## src/rtl/fifo_pkg.sv

```systemverilog
// Shared constants and helpers for the FIFO queue and its storage.
package fifo_pkg;

  localparam int DEF_WIDTH = 8;
  localparam int DEF_DEPTH = 8;

  function automatic int clog2(input int n);
    int r;
    r = 0;
    while ((1 << r) < n) r++;
    return r;
  endfunction

  localparam int DEF_PTR_W = clog2(DEF_DEPTH);

endpackage

```

## src/rtl/fifo_mem.sv

```systemverilog
// DEPTH x WIDTH register file: synchronous write, asynchronous read, no reset.
module fifo_mem
  import fifo_pkg::*;
#(
  parameter int WIDTH = DEF_WIDTH,
  parameter int DEPTH = DEF_DEPTH,
  parameter int AW    = clog2(DEPTH)
) (
  input  logic             clk,
  input  logic             we,
  input  logic [AW-1:0]    waddr,
  input  logic [WIDTH-1:0] wdata,
  input  logic [AW-1:0]    raddr,
  output logic [WIDTH-1:0] rdata
);

  logic [WIDTH-1:0] mem [DEPTH];

  always_ff @(posedge clk)
    if (we) mem[waddr] <= wdata;

  assign rdata = mem[raddr];

endmodule

```

## src/rtl/fifo_queue.sv

```systemverilog
// Same-clock FIFO byte queue with occupancy count, threshold flags and
// sticky overflow/underflow; every output is registered.
module fifo_queue
  import fifo_pkg::*;
#(
  parameter int WIDTH    = DEF_WIDTH,
  parameter int DEPTH    = DEF_DEPTH,
  parameter int AF_LEVEL = 6,
  parameter int AE_LEVEL = 2
) (
  input  logic                     clk,
  input  logic                     clr,
  input  logic [WIDTH-1:0]         din,
  input  logic                     push,
  input  logic                     pop,
  output logic [WIDTH-1:0]         dout,
  output logic                     valid,
  output logic [$clog2(DEPTH):0]   count,
  output logic                     full,
  output logic                     empty,
  output logic                     almost_full,
  output logic                     almost_empty,
  output logic                     overflow,
  output logic                     underflow
);

  localparam int PW = clog2(DEPTH);
  localparam int CW = PW + 1;

  logic [PW-1:0]    wptr, rptr;
  logic [WIDTH-1:0] rdata;
  logic             pop_ok, push_ok;
  logic [CW-1:0]    count_next;

  // A full queue still takes a push when a pop frees a slot in the same edge.
  assign pop_ok     = pop & ~empty;
  assign push_ok    = push & (~full | pop_ok);
  assign count_next = count + CW'(push_ok) - CW'(pop_ok);

  fifo_mem #(.WIDTH(WIDTH), .DEPTH(DEPTH), .AW(PW)) u_mem (
    .clk   (clk),
    .we    (push_ok),
    .waddr (wptr),
    .wdata (din),
    .raddr (rptr),
    .rdata (rdata)
  );

  always_ff @(posedge clk or posedge clr) begin
    if (clr) begin
      wptr         <= '0;
      rptr         <= '0;
      dout         <= '0;
      valid        <= 1'b0;
      count        <= '0;
      full         <= 1'b0;
      empty        <= 1'b1;
      almost_full  <= 1'b0;
      almost_empty <= 1'b1;
      overflow     <= 1'b0;
      underflow    <= 1'b0;
    end else begin
      valid <= pop_ok;
      if (push_ok) wptr <= wptr + 1'b1;
      if (pop_ok) begin
        rptr <= rptr + 1'b1;
        dout <= rdata;
      end
      if (push & ~push_ok) overflow  <= 1'b1;
      if (pop & ~pop_ok)   underflow <= 1'b1;
      // Flags follow count_next so they line up with the new count.
      count        <= count_next;
      full         <= (count_next == CW'(DEPTH));
      empty        <= (count_next == '0);
      almost_full  <= (count_next >= CW'(AF_LEVEL));
      almost_empty <= (count_next <= CW'(AE_LEVEL));
    end
  end

endmodule

```

## config.mk

```make
export PLATFORM = ihp-sg13g2
export DESIGN_NAME = fifo_queue
export DESIGN_NICKNAME = d
export VERILOG_FILES = /design/src/rtl/fifo_pkg.sv /design/src/rtl/fifo_mem.sv /design/src/rtl/fifo_queue.sv
export SDC_FILE = /design/constraint.sdc
export NUM_CORES = 1
export LEC_CHECK = 0
export BUFFER_PORTS_ARGS = -buffer_cell sg13g2_buf_1
export CAP_MARGIN = 20
export CELL_PAD_IN_SITES_DETAIL_PLACEMENT = 1
export CELL_PAD_IN_SITES_GLOBAL_PLACEMENT = 1
export CORE_AREA = 24 24 148 151
export DETAILED_ROUTE_END_ITERATION = 6
export DIE_AREA = 0 0 172 175
export PLACE_DENSITY_LB_ADDON = 0.1
export SLEW_MARGIN = 10
export SYNTH_ARGS = -nofsm -noshare
export SYNTH_HDL_FRONTEND = slang
export SYNTH_HIERARCHICAL = 1
export SYNTH_SLANG_ARGS = --single-unit
export TNS_END_PERCENT = 100
```

## constraint.sdc

```tcl
create_clock -name clk -period 1.7 [get_ports clk]
set_clock_uncertainty 0.15 [all_clocks]
set_input_delay 0.34 -clock clk [delete_from_list [all_inputs] [get_ports clk]]
set_output_delay 0.34 -clock clk [all_outputs]
set_load 0.1 [all_outputs]
```

## Word level (Yosys, flattened, before mapping)

Memories as Yosys holds them, arrays and structs flattened. A register that Yosys moved wholly into a read port is not among the register bits.
Cells that the tools add are included.

| word-level totals | value |
|---|---|
| RAM bits | 64 |
| input port bits | 12 |
| memories | 1 |
| output and inout bits | 19 |
| logic and storage cells | 30 |
| register bits after elaboration | 17 |

Memories:

| memory | depth | bits a word | read ports | clocked after memory_dff | write ports | line | source |
|---|---|---|---|---|---|---|---|
| u_mem.mem | 8 | 8 | 1 | 1 | 1 | fifo_mem.sv:17 | `logic [WIDTH-1:0] mem [DEPTH];` |

| operators by class | value |
|---|---|
| eq/ne operators | 1 |
| $lt $le $gt $ge | 2 |
| bitwise operators | 9 |
| add/sub/neg operators | 4 |
| mux-type cells | 2 |
| reductions and logical operators | 1 |

Operators with widths:

| cell | number |
|---|---|
| 3-bit by 1-bit adder with 3-bit output (second input constant) | 2 |
| 4-bit by 1-bit adder with 4-bit output | 1 |
| 1-bit AND | 4 |
| 4-bit equality test (second input constant) | 1 |
| 4-bit by 3-bit greater-or-equal comparator with 1-bit output (second input constant) | 1 |
| 4-bit by 2-bit <= comparator with 1-bit output (second input constant) | 1 |
| 4-bit logical NOT | 1 |
| 1-bit inverter | 4 |
| 4-bit by 1-bit subtractor with 4-bit output | 1 |
| 1-bit two-way mux | 2 |
| 1-bit bitwise OR | 1 |

## Longest topological paths before layout

Gate-level depths: netlist of the first run.

| logic depth | value |
|---|---|
| depth in word-level cells | 7 |
| gate-level depth with buffers | 6 |
| depth with buffers taken out | 6 |

## By module

The synthesis of the first run kept the hierarchy.

Modules (own cells, without submodules):

| module | times used | seq. area each (µm²) | area each (µm²) | cells an instance |
|---|---|---|---|---|
| fifo_mem | 1 | 3135.3 | 5370.6 | 175 |
| fifo_queue | 1 | 1224.7 | 2115.6 | 105 |

## Least setup slack after synthesis of the first run

Ideal clock, no wire load.

| timing | value |
|---|---|
| kind | register to register |
| from | reg full |
| to | mem u_mem/mem[1][0] in the netlist's numbering |
| setup slack | 204 ps |
| cell stages (with the launch flop) | 6 |
| arrival time | 1224 ps |
| path buffers | 1 |
| library setup time | 122 ps |
| data required time | 1428 ps |
| period minus slack after synthesis | 1496 ps |
| path through | dfrbpq_1 -> a21oi_1 -> nand2_2 -> nand2b_1 -> buf_2 -> mux2_1 |

| between the ends | value |
|---|---|
| cells in the longest elaborated chain, start to end | 5 |

RTL lines:

| element | line | source |
|---|---|---|
| start, declared | fifo_queue.sv:19 | `output logic full,` |
| start signal, assigned | fifo_queue.sv:73 | `full <= (count_next == CW'(DEPTH));` |
| 1-bit inverter | fifo_queue.sv:37 | `assign push_ok = push & (~full \| pop_ok);` |
| 1-bit bitwise OR | fifo_queue.sv:37 |  |
| 1-bit AND | fifo_queue.sv:37 |  |
| via push_ok | fifo_queue.sv:32 | `logic pop_ok, push_ok;` |
| 1-bit two-way mux | fifo_mem.sv:20 | `if (we) mem[waddr] <= wdata;` |
| 1-bit two-way mux (implied by the code) | fifo_mem.sv:20 |  |
| end, declared | fifo_mem.sv:17 |  |

The timed path passes the listed nets, and every way through them passes these cells.

## Worst setup path in the final report of the first run

| timing | value |
|---|---|
| from | reg full |
| to | out full |

No word-level cell between the ends.

==> results of run 1 <==
==> cells in the mapped netlist <==
cell type,number,area (µm²)
nand2_2,2,21.77
or2_1,2,18.14
nor3_1,3,27.22
inv_1,5,27.22
xor2_1,7,101.6
nand2b_1,3,27.22
a21oi_1,5,45.36
nand3_1,8,72.58
buf_16,1,45.36
buf_8,3,70.76
buf_4,3,43.55
mux2_1,81,1470
o21ai_1,5,45.36
nor2b_2,1,12.70
buf_1,4,29.03
mux4_1,16,609.6
nand2_1,7,50.80
nor2b_1,3,27.22
or3_1,2,25.40
nor2_1,3,21.77
nor2_2,5,54.43
xnor2_1,6,87.09
a22oi_1,1,10.85
a21o_1,2,25.40
nand3b_1,2,25.40
and3_1,3,38.10
nand2b_2,4,58.06
buf_2,3,27.22
tiehi,1,7.258
dfrbpq_1,89,4360
==> cells by family (layout without fill, tap and decap cells) <==
kind of cell / Yosys count / in the layout / synth area share, %
buf+inv: 19 / 87 / 3.248
flops: 89 / 89 / 58.24
compound gates: 13 / 13 / 1.696
mux: 97 / 97 / 27.78
xor+xnor: 13 / 13 / 2.521
other cells: 1 / 64 / 0.09695
simple gates: 48 / 48 / 6.423
==> placed cells by master (no fill, tap or decap), types with 3 or more instances in the layout <==
cell,instances
o21ai_1,5
inv_1,12
nand2b_2,4
nand3_1,8
buf_1,50
a21oi_1,5
dfrbpq_1,89
nor2_1,3
tiehi,64
xnor2_1,6
nand2_1,7
nand2b_1,3
buf_2,3
mux4_1,16
xor2_1,7
nor3_1,3
nor2_2,5
buf_4,3
mux2_1,81
nor2b_1,3
buf_8,19
and3_1,3
==> layer usage <==
layer / vias up / track usage [%] / routed length, µm
Metal4: 0 / 0 / 49
Metal3: 11 / 9.468 / 5540
Metal2: 1102 / 13.70 / 6597
Metal1: 1288 / - / -
Metal5: - / 0 / 0
==> worst paths after layout <==
| kind | from | endpoint |
|---|---|---|
| max reg2reg | empty | u_mem/mem[0][5] |
| max | full | full |
| max in group asynchronous | clr | dout[6] |
| min in group asynchronous | clr | dout[7] |
| min | pop | underflow |
| min reg2reg | underflow | underflow |
==> power by group through the flow <==
| stage | registers (W) | clock network, W | logic, W |
|---|---|---|---|
| floorplan | 0.00517 | 0 | 0.00200 |
| global placement | 0.00469 | 0 | 0.00297 |
| detailed placement | 0.00471 | 0 | 0.00302 |
| CTS | 0.00468 | 0.00127 | 0.00304 |
| global route | 0.00476 | 0.00135 | 0.00321 |
| finish | 0.00466 | 0.00124 | 0.00300 |
==> registers in the layout, summed over array words and instances, names as in the netlist <==
name,flops
valid,1
count,4
almost_full,1
empty,1
overflow,1
dout,8
u_mem/mem,64
almost_empty,1
full,1
rptr,3
wptr,3
underflow,1
==> area by class of cell <==
type                       count  area share, %
multi-input combinational    171          33.26
inverter                       5         0.3147
sequential                    89          50.42
timing repair buffer          58          5.665
clock inverter                 7         0.4406
tie                           64          5.371
clock buffer                  17          4.532
==> metrics by stage <==
| step | util, % | power (W) | cell area (µm²) |
|---|---|---|---|
| 2_1_floorplan | - | 0.007170 | 7943 |
| 3_3_place_gp | 54.86 | 0.007656 | 8217 |
| 3_5_place_dp | 54.86 | 0.007732 | 8217 |
| 4_1_cts | 57.73 | 0.008993 | 8647 |
| 5_1_grt | 57.73 | 0.009320 | 8647 |
| 6_report | 57.73 | 0.008904 | 8647 |
==> results.json, run 1 <==
{
  "status": "finished, violations left",
  "violations": "max-fanout violations",
  "cts_buffers": 17,
  "hold_depth": 2,
  "synth_area_um2": 7486,
  "antenna_found_initial": 0,
  "cts_root_buffer": "buf_4",
  "hold_class": "in2reg",
  "synth_cell_types": 30,
  "nWellTaps": 0,
  "io_pins": 31,
  "hold_viol_final": 0,
  "syn_inst": 280,
  "fill_cells": 867,
  "grt_pass1_wl_mm": 19.04,
  "rsz0062_at_grt": "no",
  "max-slew-margin-rel_pct": 82.79,
  "ir_worst_vdd_mv": 13.39,
  "path_clk_slew_ps": 40,
  "dp_cells": 387,
  "wl_mm": 12.19,
  "p_seq_share_pct": 52.3,
  "drv_fanout": 1,
  "p_per_area_nw_per_um2": 1030,
  "gp_congestion": 0.4713,
  "max_freq_ghz": 0.7075,
  "grt_max_degree": 17,
  "first_iter_violations": 78,
  "r2r_slack_ps": 370,
  "core_um2": 14980,
  "grt_remaining_overflow": 0,
  "drive_gt1_share_pct": 9.002,
  "grt_pass1_vias": 2717,
  "tightest_slew_ps": 431.6,
  "ctsHoldBuffers": 0,
  "slowest_delay_ps": 370,
  "die_w_um": 172,
  "dp_hpwl_mm": 9.188,
  "finalSetupViolCount": 0,
  "antennaDiodeCount": 0,
  "cp.required_ps": 1210,
  "drc_errors": 0,
  "clock-sinks": 89,
  "timing.max_cap.violations": 0,
  "die_h_um": 175,
  "synth_area_per_cell_um2": 26.74,
  "cts_setup_buffers": 0,
  "fin_setup_tns_ps": 0,
  "vias_per_cell": 5.842,
  "crit_type": "reg2out",
  "cts_resized": 0,
  "fin_crit_ps": 1413,
  "synth_seq_cells": 89,
  "num_vias": 2401,
  "area.growth.synth_to_final_pct": 15.51,
  "worst_r2r_path_depth": 5,
  "cts_max_path_buffers": 2,
  "cts_tree": "built",
  "gr-usage-all-layers_pct": 5.697,
  "whs_ps": 79.15,
  "die-area_um2": 30100,
  "maxSlewViolCount": 0,
  "multi_input_area_um2": 2876,
  "crit_buf_inv": 1,
  "finalNonFillerCells": 411,
  "cp-start-kind": "flip-flop",
  "setup_slack_ps": 286.7,
  "nets": 418,
  "swShare_pct": 27.47,
  "num_rows": 32,
  "seq_area_um2": 4360,
  "cp_top_family": "buffers and inverters",
  "fin_crit_sh_pct": 83.14,
  "combPwrFrac_pct": 33.7,
  "worstPathMaxFanout": 4,
  "critPathArrivalTime_ps": 920,
  "place_ws_ps": 132.7,
  "seq_area_frac_synth_pct": 58.24,
  "dr.pass1.iters": 4,
  "yosys_warnings": 4,
  "io_buffers": 30,
  "p_sw_w": 0.002446,
  "antenna_left": 0,
  "clock_latency_ps": 330,
  "cp-end-kind": "output pin",
  "post_drt_wl_per_cell_um": 29.65,
  "intPower_w": 0.006457,
  "crit_cells": 1,
  "worst_path_max_delay_cell": "buf_1",
  "crit_chain": "buf_1",
  "htree_num_levels": 4,
  "p_leak_nw": 418.8,
  "clockPowerShare_pct": 14.0,
  "start_util_pct": 49.98
}
(Power assumes the default switching activity.)
==> run 2, diff against run 1 <==
--- a/config.mk
+++ b/config.mk
@@ -5,13 +5,14 @@
 export SDC_FILE = /design/constraint.sdc
 export NUM_CORES = 1
 export LEC_CHECK = 0
+export ABC_AREA = 1
 export BUFFER_PORTS_ARGS = -buffer_cell sg13g2_buf_1
 export CAP_MARGIN = 20
 export CELL_PAD_IN_SITES_DETAIL_PLACEMENT = 1
 export CELL_PAD_IN_SITES_GLOBAL_PLACEMENT = 1
-export CORE_AREA = 24 24 148 151
+export CORE_AREA = 24 24 162 165
 export DETAILED_ROUTE_END_ITERATION = 6
-export DIE_AREA = 0 0 172 175
+export DIE_AREA = 0 0 186 189
 export PLACE_DENSITY_LB_ADDON = 0.1
 export SLEW_MARGIN = 10
 export SYNTH_ARGS = -nofsm -noshare
==> constraint.sdc (replaced) <==
create_clock -name clk -period 1.2 [get_ports clk]
set_clock_uncertainty 0.15 [all_clocks]
set_input_delay 0.24 -clock clk [delete_from_list [all_inputs] [get_ports clk]]
set_output_delay 0.24 -clock clk [all_outputs]
set_load 0.1 [all_outputs]
==> run 2 against run 1 <==
Net effect: the flow finishes with violations (max-fanout violations, negative setup slack); cell area increased by 19%; utilization decreased by 2.7 points; wire length increased by 34%; register-to-register slack got worse by 440 ps; sequential share of layout area is 8.0 points lower; first-iteration DRC count rose by 49%; synthesized cell count is 86% higher; synthesized area rose by 6.9%; flip-flop and latch count stayed put; critical path depth is 6 higher; clock-buffer cell count did not move; final cell count rose by 69%; largest power group unchanged.
==> results.json, run 2 <==
{
  "swShare_pct": 33.60,
  "num_rows": 36,
  "placed_area_um2": 9070,
  "synth_area_per_cell_um2": 15.39,
  "crit_end": "u_mem/mem[6][0]",
  "cts_buffers": 17,
  "clock_latency_ps": 340,
  "largest-register": "u_mem/mem",
  "vias_per_cell": 5.229,
  "drive_gt1_share_pct": 22.16,
  "htree_num_levels": 4,
  "fin_area_um2": 10310,
  "setup_slack_ps": -71.68,
  "fin_crit_ps": 1272,
  "yosys-top-cells-area": "dfrbpq_1 54%, nand2_1 14%, o21ai_1 5.7%",
  "most-common-layout-cells": "132 x nand2_1, 82 x dfrbpq_1, 67 x inv_1",
  "fin_crit_sh_pct": 106.0,
  "gp_congestion": 0.4908,
  "ir_worst_vdd_mv": 17.00,
  "cts_root_buffer": "buf_4",
  "worst_path_max_delay_cell": "dfrbpq_2",
  "die-area_um2": 35150,
  "wl_mm": 16.36,
  "drc_errors": 0,
  "synth_seq_cells": 89,
  "p_seq_share_pct": 46.7,
  "violations": "max-fanout violations, negative setup slack",
  "grt_max_degree": 17,
  "grt_remaining_overflow": 0,
  "max-slew-margin-rel_pct": 89.36,
  "gr-usage-all-layers_pct": 6.368,
  "cp-end-kind": "flip-flop",
  "synth_cell_types": 26,
  "yosys_warnings": 4,
  "cts_tree": "built",
  "area.growth.synth_to_final_pct": 28.82,
  "cp_top_family": "simple AND/OR/NAND/NOR gates",
  "cp-start-kind": "flip-flop",
  "die_h_um": 189,
  "io_pins": 31,
  "largest_reg_flops": 64,
  "syn_inst": 520,
  "yosysMostFrequentCell": "nand2_1",
  "status": "finished, violations left",
  "worst_r2r_path_depth": 7,
  "post_drt_wl_per_cell_um": 23.54,
  "antenna_found_initial": 0,
  "dp_cells": 650,
  "route.metal4.wl_um": 81,
  "ys.flop_type": "dfrbpq_1",
  "dp_hpwl_mm": 12.34,
  "io_buffers": 30,
  "cp.required_ps": 1250,
  "dr.pass1.iters": 4,
  "crit_buf_inv": 2,
  "grt_pass1_vias": 3916,
  "dr_wl_metal3_mm": 7.011,
  "reg2reg_to": "u_mem/mem[6][0]",
  "whs_ps": 34.09,
  "clockPowerShare_pct": 12.9,
  "antenna_left": 0,
  "p_per_area_nw_per_um2": 1355,
  "r2r_start": "empty",
  "slowest_delay_ps": 190,
  "worstPathMaxFanout": 6,
  "crit_cells": 7,
  "maxSlewViolCount": 0,
  "num_vias": 3634,
  "synth_top_area_share_pct": 54.49,
  "top_regs": "u_mem/mem: 64 flops, dout: 8 flops, count: 4 flops",
  "synth_area_um2": 8002,
  "crit_path_start": "empty",
  "synth_top_area_cell": "dfrbpq_1",
  "antennaDiodeCount": 0,
  "hold_class": "in2reg",
  "clock-sinks": 89,
  "die_w_um": 186,
  "wl_metal2_mm": 9.270,
  "nWellTaps": 0,
  "hold_depth": 4,
  "fin_setup_tns_ps": -1138,
  "core_um2": 18750,
  "nets": 702,
  "synth_common_cells": "153 x nand2_1, 89 x dfrbpq_1, 62 x inv_1, 50 x o21ai_1, 26 x nand3_1",
  "crit_chain": "nand2_2, a21oi_2, nor2b_2, buf_1, nand2b_2, buf_4, o21ai_1",
  "crit_type": "reg2reg",
  "grt_pass1_wl_mm": 25.41,
  "drv_fanout": 1,
  "combPwrFrac_pct": 40.4,
  "finalSetupViolCount": 40,
  "final_common_cell": "nand2_1",
  "path_clk_slew_ps": 40,
  "max_freq_ghz": 0.7864,
  "p_sw_w": 0.004692,
  "start_util_pct": 42.68,
  "fill_cells": 1288,
  "cts_max_path_buffers": 2,
  "finalNonFillerCells": 695,
  "intPower_w": 0.009273,
  "r2r_slack_ps": -70,
  "critPathArrivalTime_ps": 1330,
  "timing.max_cap.violations": 0,
  "rsz0062_at_grt": "yes",
  "utilization_pct": 54.98,
  "tightest_slew_ps": 266.8,
  "first_iter_violations": 116,
  "seq_area_frac_synth_pct": 54.49,
  "p_leak_nw": 528.1,
  "hold_viol_final": 0
}
[run 2: changes by cell type after synthesis, sizes merged, moves of 18 or more]
cell   before  now
a21oi       5   25
inv         5   64
mux2       81    8
nand2       9  161
nand3       8   26
nor2        8   28
o21ai       5   50
[run 2: area by class of cell]
cell class / instances / area [µm²] / share of cell area [%]
clock inverter: 7 / 38.10 / 0.3697
sequential: 89 / 4373 / 42.42
clock buffer: 17 / 391.9 / 3.802
tie: 64 / 464.5 / 4.506
inverter: 64 / 362.9 / 3.521
timing repair buffer: 110 / 1490 / 14.45
multi-input combinational: 344 / 3188 / 30.93
[run 2: worst min-delay path by stage]
stage	to	slack [ps]	from
after floorplan	rptr[2]	110	rptr[2]
after global placement	underflow	120	underflow
after detailed placement	underflow	130	underflow
after CTS	overflow	20	push
after global routing	overflow	20	push
final	overflow	30	push
[run 2: worst reg2reg max path, stage delays in order, from the launching register on]
cell,delay (ps)
dfrbpq_2,190
nand2_2,80
a21oi_2,100
nor2b_2,160
buf_1,110
nand2b_2,120
buf_4,130
o21ai_1,80
[run 2: layer usage]
| layer | share of wire, % | track usage [%] | vias to the layer above |
|---|---|---|---|
| Metal1 | - | - | 1971 |
| Metal2 | 57 | 16.06 | 1639 |
| Metal3 | 43 | 9.995 | 24 |
| Metal4 | 0.50 | 0 | 0 |
| Metal5 | 0 | 0 | - |
[run 2: power by group through the flow]
| stage | combinational, W | sequential, W | clock, W |
|---|---|---|---|
| after floorplan | 0.00282 | 0.00723 | 0 |
| after global placement | 0.00485 | 0.00650 | 0 |
| after detailed placement | 0.00499 | 0.00652 | 0 |
| after CTS | 0.00518 | 0.00650 | 0.00186 |
| after global routing | 0.00623 | 0.00664 | 0.00198 |
| final | 0.00565 | 0.00652 | 0.00180 |
[run 2: kinds of logic after synthesis]
logic type / synth area share (%)
compound gates: 8.798
flops: 54.49
other cells: 0.09070
xor+xnor: 1.814
buf+inv: 8.027
mux: 1.814
simple gates: 24.97
[run 2: stage by stage]
| stage | setup WS, ps | total power [W] |
|---|---|---|
| final | -71.68 | 0.01397 |
| after global routing | -154.3 | 0.01485 |
| after CTS | -49.23 | 0.01353 |
| after detailed placement | -246.5 | 0.01151 |
| after global placement | -175.1 | 0.01135 |
| after floorplan | -20.00 | 0.01005 |
[run 2: repair_timing]
item / in CTS / in global routing
setup endpoints to repair: 76 / 86
hold endpoints to repair: 8 / 0
hold buffers: 8 / 0
pin swaps: 5 / 11
setup buffers: 4 / 11
gates cloned: 0 / 0
gates resized for setup: 19 / 75
==> run 3, diff against run 2 <==
--- a/config.mk
+++ b/config.mk
@@ -10,9 +10,9 @@
 export CAP_MARGIN = 20
 export CELL_PAD_IN_SITES_DETAIL_PLACEMENT = 1
 export CELL_PAD_IN_SITES_GLOBAL_PLACEMENT = 1
-export CORE_AREA = 24 24 162 165
+export CORE_AREA = 25 25 163 166
 export DETAILED_ROUTE_END_ITERATION = 6
-export DIE_AREA = 0 0 186 189
+export DIE_AREA = 0 0 188 191
 export PLACE_DENSITY_LB_ADDON = 0.1
 export SLEW_MARGIN = 10
 export SYNTH_ARGS = -nofsm -noshare
==> constraint.sdc (replaced) <==
create_clock -name clk -period 1.2 [get_ports clk]
set_clock_uncertainty 0.15 [all_clocks]
set_input_delay 0.24 -clock clk [delete_from_list [all_inputs] [get_ports clk]]
set_output_delay 0.24 -clock clk [all_outputs]
set_load 0.01 [all_outputs]
==> run 3 against run 2 <==
Net effect: the flow still finishes with violations (max-fanout violations, negative setup slack); global-route usage is 0.14 points higher; power is 6.0% lower; sequential share of layout area down 0.35 points; hold slack improved by 7.5 ps; flip-flop and latch count is the same; cell area increased by 0.67%; non-clock buffer count stayed put; clock power about the same; combinational power decreased by 15%; sequential power shrank 0.6%; critical path type unchanged.
==> results.json, run 3 (synthesized netlist as in run 2, its figures left out) <==
{
  "clock_latency_ps": 350,
  "die_h_um": 191,
  "first_iter_violations": 180,
  "r2r_slack_ps": -90,
  "hold_class": "in2reg",
  "swShare_pct": 29.39,
  "area.growth.synth_to_final_pct": 29.68,
  "wl_mm": 16.72,
  "most-common-layout-cells": "129 x nand2_1, 86 x dfrbpq_1, 68 x inv_1",
  "drive_gt1_share_pct": 21.01,
  "finalNonFillerCells": 695,
  "nets": 702,
  "core_um2": 18680,
  "ir_worst_vdd_mv": 47.52,
  "cp-start-kind": "flip-flop",
  "worstPathMaxFanout": 8,
  "dr.pass1.iters": 5,
  "antenna_found_initial": 0,
  "violations": "max-fanout violations, negative setup slack",
  "max-slew-margin-rel_pct": 89.03,
  "grt_pass1_vias": 4029,
  "htree_num_levels": 4,
  "antennaDiodeCount": 0,
  "p_seq_share_pct": 49.4,
  "start_util_pct": 42.83,
  "num_vias": 3649,
  "utilization_pct": 55.55,
  "num_rows": 36,
  "total_power_w": 0.01312,
  "p_sw_w": 0.003858,
  "die-area_um2": 35910,
  "cp.required_ps": 1260,
  "place_ws_ps": -263.0,
  "p_per_area_nw_per_um2": 1265,
  "maxSlewViolCount": 0,
  "clockPowerShare_pct": 13.8,
  "largest_reg_flops": 64,
  "dp_hpwl_mm": 12.42,
  "intPower_w": 0.009266,
  "gr-usage-all-layers_pct": 6.507,
  "die_w_um": 188,
  "clock-sinks": 89,
  "drv_fanout": 1,
  "fin_crit_ps": 1292,
  "max_freq_ghz": 0.7738,
  "fin_crit_sh_pct": 107.7,
  "path_clk_slew_ps": 40,
  "grt_max_degree": 17,
  "p_leak_nw": 515.0,
  "top_regs": "u_mem/mem: 64 flops, dout: 8 flops, count: 4 flops",
  "io_buffers": 30,
  "hold_viol_final": 0,
  "drc_errors": 0,
  "largest-register": "u_mem/mem",
  "gp_congestion": 0.4959,
  "cts_root_buffer": "buf_4",
  "vias_per_cell": 5.250,
  "grt_remaining_overflow": 0,
  "antenna_left": 0,
  "dp_cells": 653,
  "post_drt_wl_per_cell_um": 24.06,
  "io_pins": 31,
  "final_common_cell": "nand2_1",
  "cp-end-kind": "flip-flop",
  "setup_slack_ps": -92.28,
  "grt_pass1_wl_mm": 26.45,
  "cts_tree": "built",
  "finalSetupViolCount": 61,
  "cts_buffers": 17,
  "combPwrFrac_pct": 36.8,
  "critPathArrivalTime_ps": 1350,
  "status": "finished, violations left",
  "cts_max_path_buffers": 2,
  "tightest_slew_ps": 274.9,
  "rsz0062_at_grt": "yes",
  "nWellTaps": 0,
  "timing.max_cap.violations": 0,
  "crit_type": "reg2reg"
}
-- run 3: cell types whose count changed in the layout (fill, tap and decap cells not counted), moves of 3 or more --
cell / delta
nand2_1: -3
dfrbpq_1: +4
buf_2: -10
nand2_2: +3
buf_16: -3
buf_4: -10
buf_8: +17
buf_1: +6
dfrbpq_2: -4
-- run 3: what timing repair did --
item / in CTS / in global routing
pin swaps: 13 / 10
hold buffers: 8 / 0
gates resized for setup: 52 / 42
endpoints found under the setup margin: 69 / 80
endpoints found under the hold margin: 8 / 0
setup buffers: 7 / 3
-- run 3: critical path, stage by stage, from the launching register on --
cell      delay [ps]
dfrbpq_2         200
nand2_2           60
a21oi_2          140
nor2b_2          190
nand3_1          110
buf_4            130
buf_8             90
o21ai_1           90
-- run 3: stage by stage --
stage	setup TNS, ps	cell area [µm²]	hold slack (ps)
2_1_floorplan	0	8464	112.7
3_3_place_gp	-7900	9163	119.6
3_5_place_dp	-10640	9163	130.9
4_1_cts	-1355	10100	18.29
5_1_grt	-7531	10380	22.13
6_report	-2820	10380	41.60
-- run 3: cell type report --
type                    instances  area, µm²
multi-input cells             344       3197
clock buffers                  17      391.9
tie cells                      64      464.5
repair buffers                110       1562
fillers                      1289       8305
flip-flops and latches         89       4365
inverters                      64      357.4
clock inverters                 7      38.10
-- run 3: worst paths after layout --
| kind | startpoint | to | cells after the start |
|---|---|---|---|
| max | empty | u_mem/mem[4][1] | 7 |
| min | pop | underflow | 3 |
| max in group asynchronous | clr | almost_full | 3 |
| max reg2reg | empty | u_mem/mem[4][1] | 7 |
| min reg2reg | overflow | overflow | 1 |
| min in group asynchronous | clr | valid | 2 |
-- run 3: power by group through the flow --
stage / sequential (W) / clock, W / combinational [W]
after floorplan: 0.00637 / 0 / 0.00273
after global placement: 0.00646 / 0 / 0.00402
after detailed placement: 0.00648 / 0 / 0.00419
after CTS: 0.00648 / 0.00186 / 0.00453
after global routing: 0.00660 / 0.00198 / 0.00541
final: 0.00648 / 0.00181 / 0.00483
-- run 3: routing by layer --
| metal | GRT usage (%) | part of all wire, % | wire, µm | up-vias |
|---|---|---|---|---|
| Metal1 | - | - | - | 1972 |
| Metal5 | 0 | 0 | 0 | - |
| Metal2 | 16.63 | 56 | 9298 | 1645 |
| Metal4 | 0.04957 | 1.1 | 189 | 0 |
| Metal3 | 10.11 | 43 | 7232 | 32 |
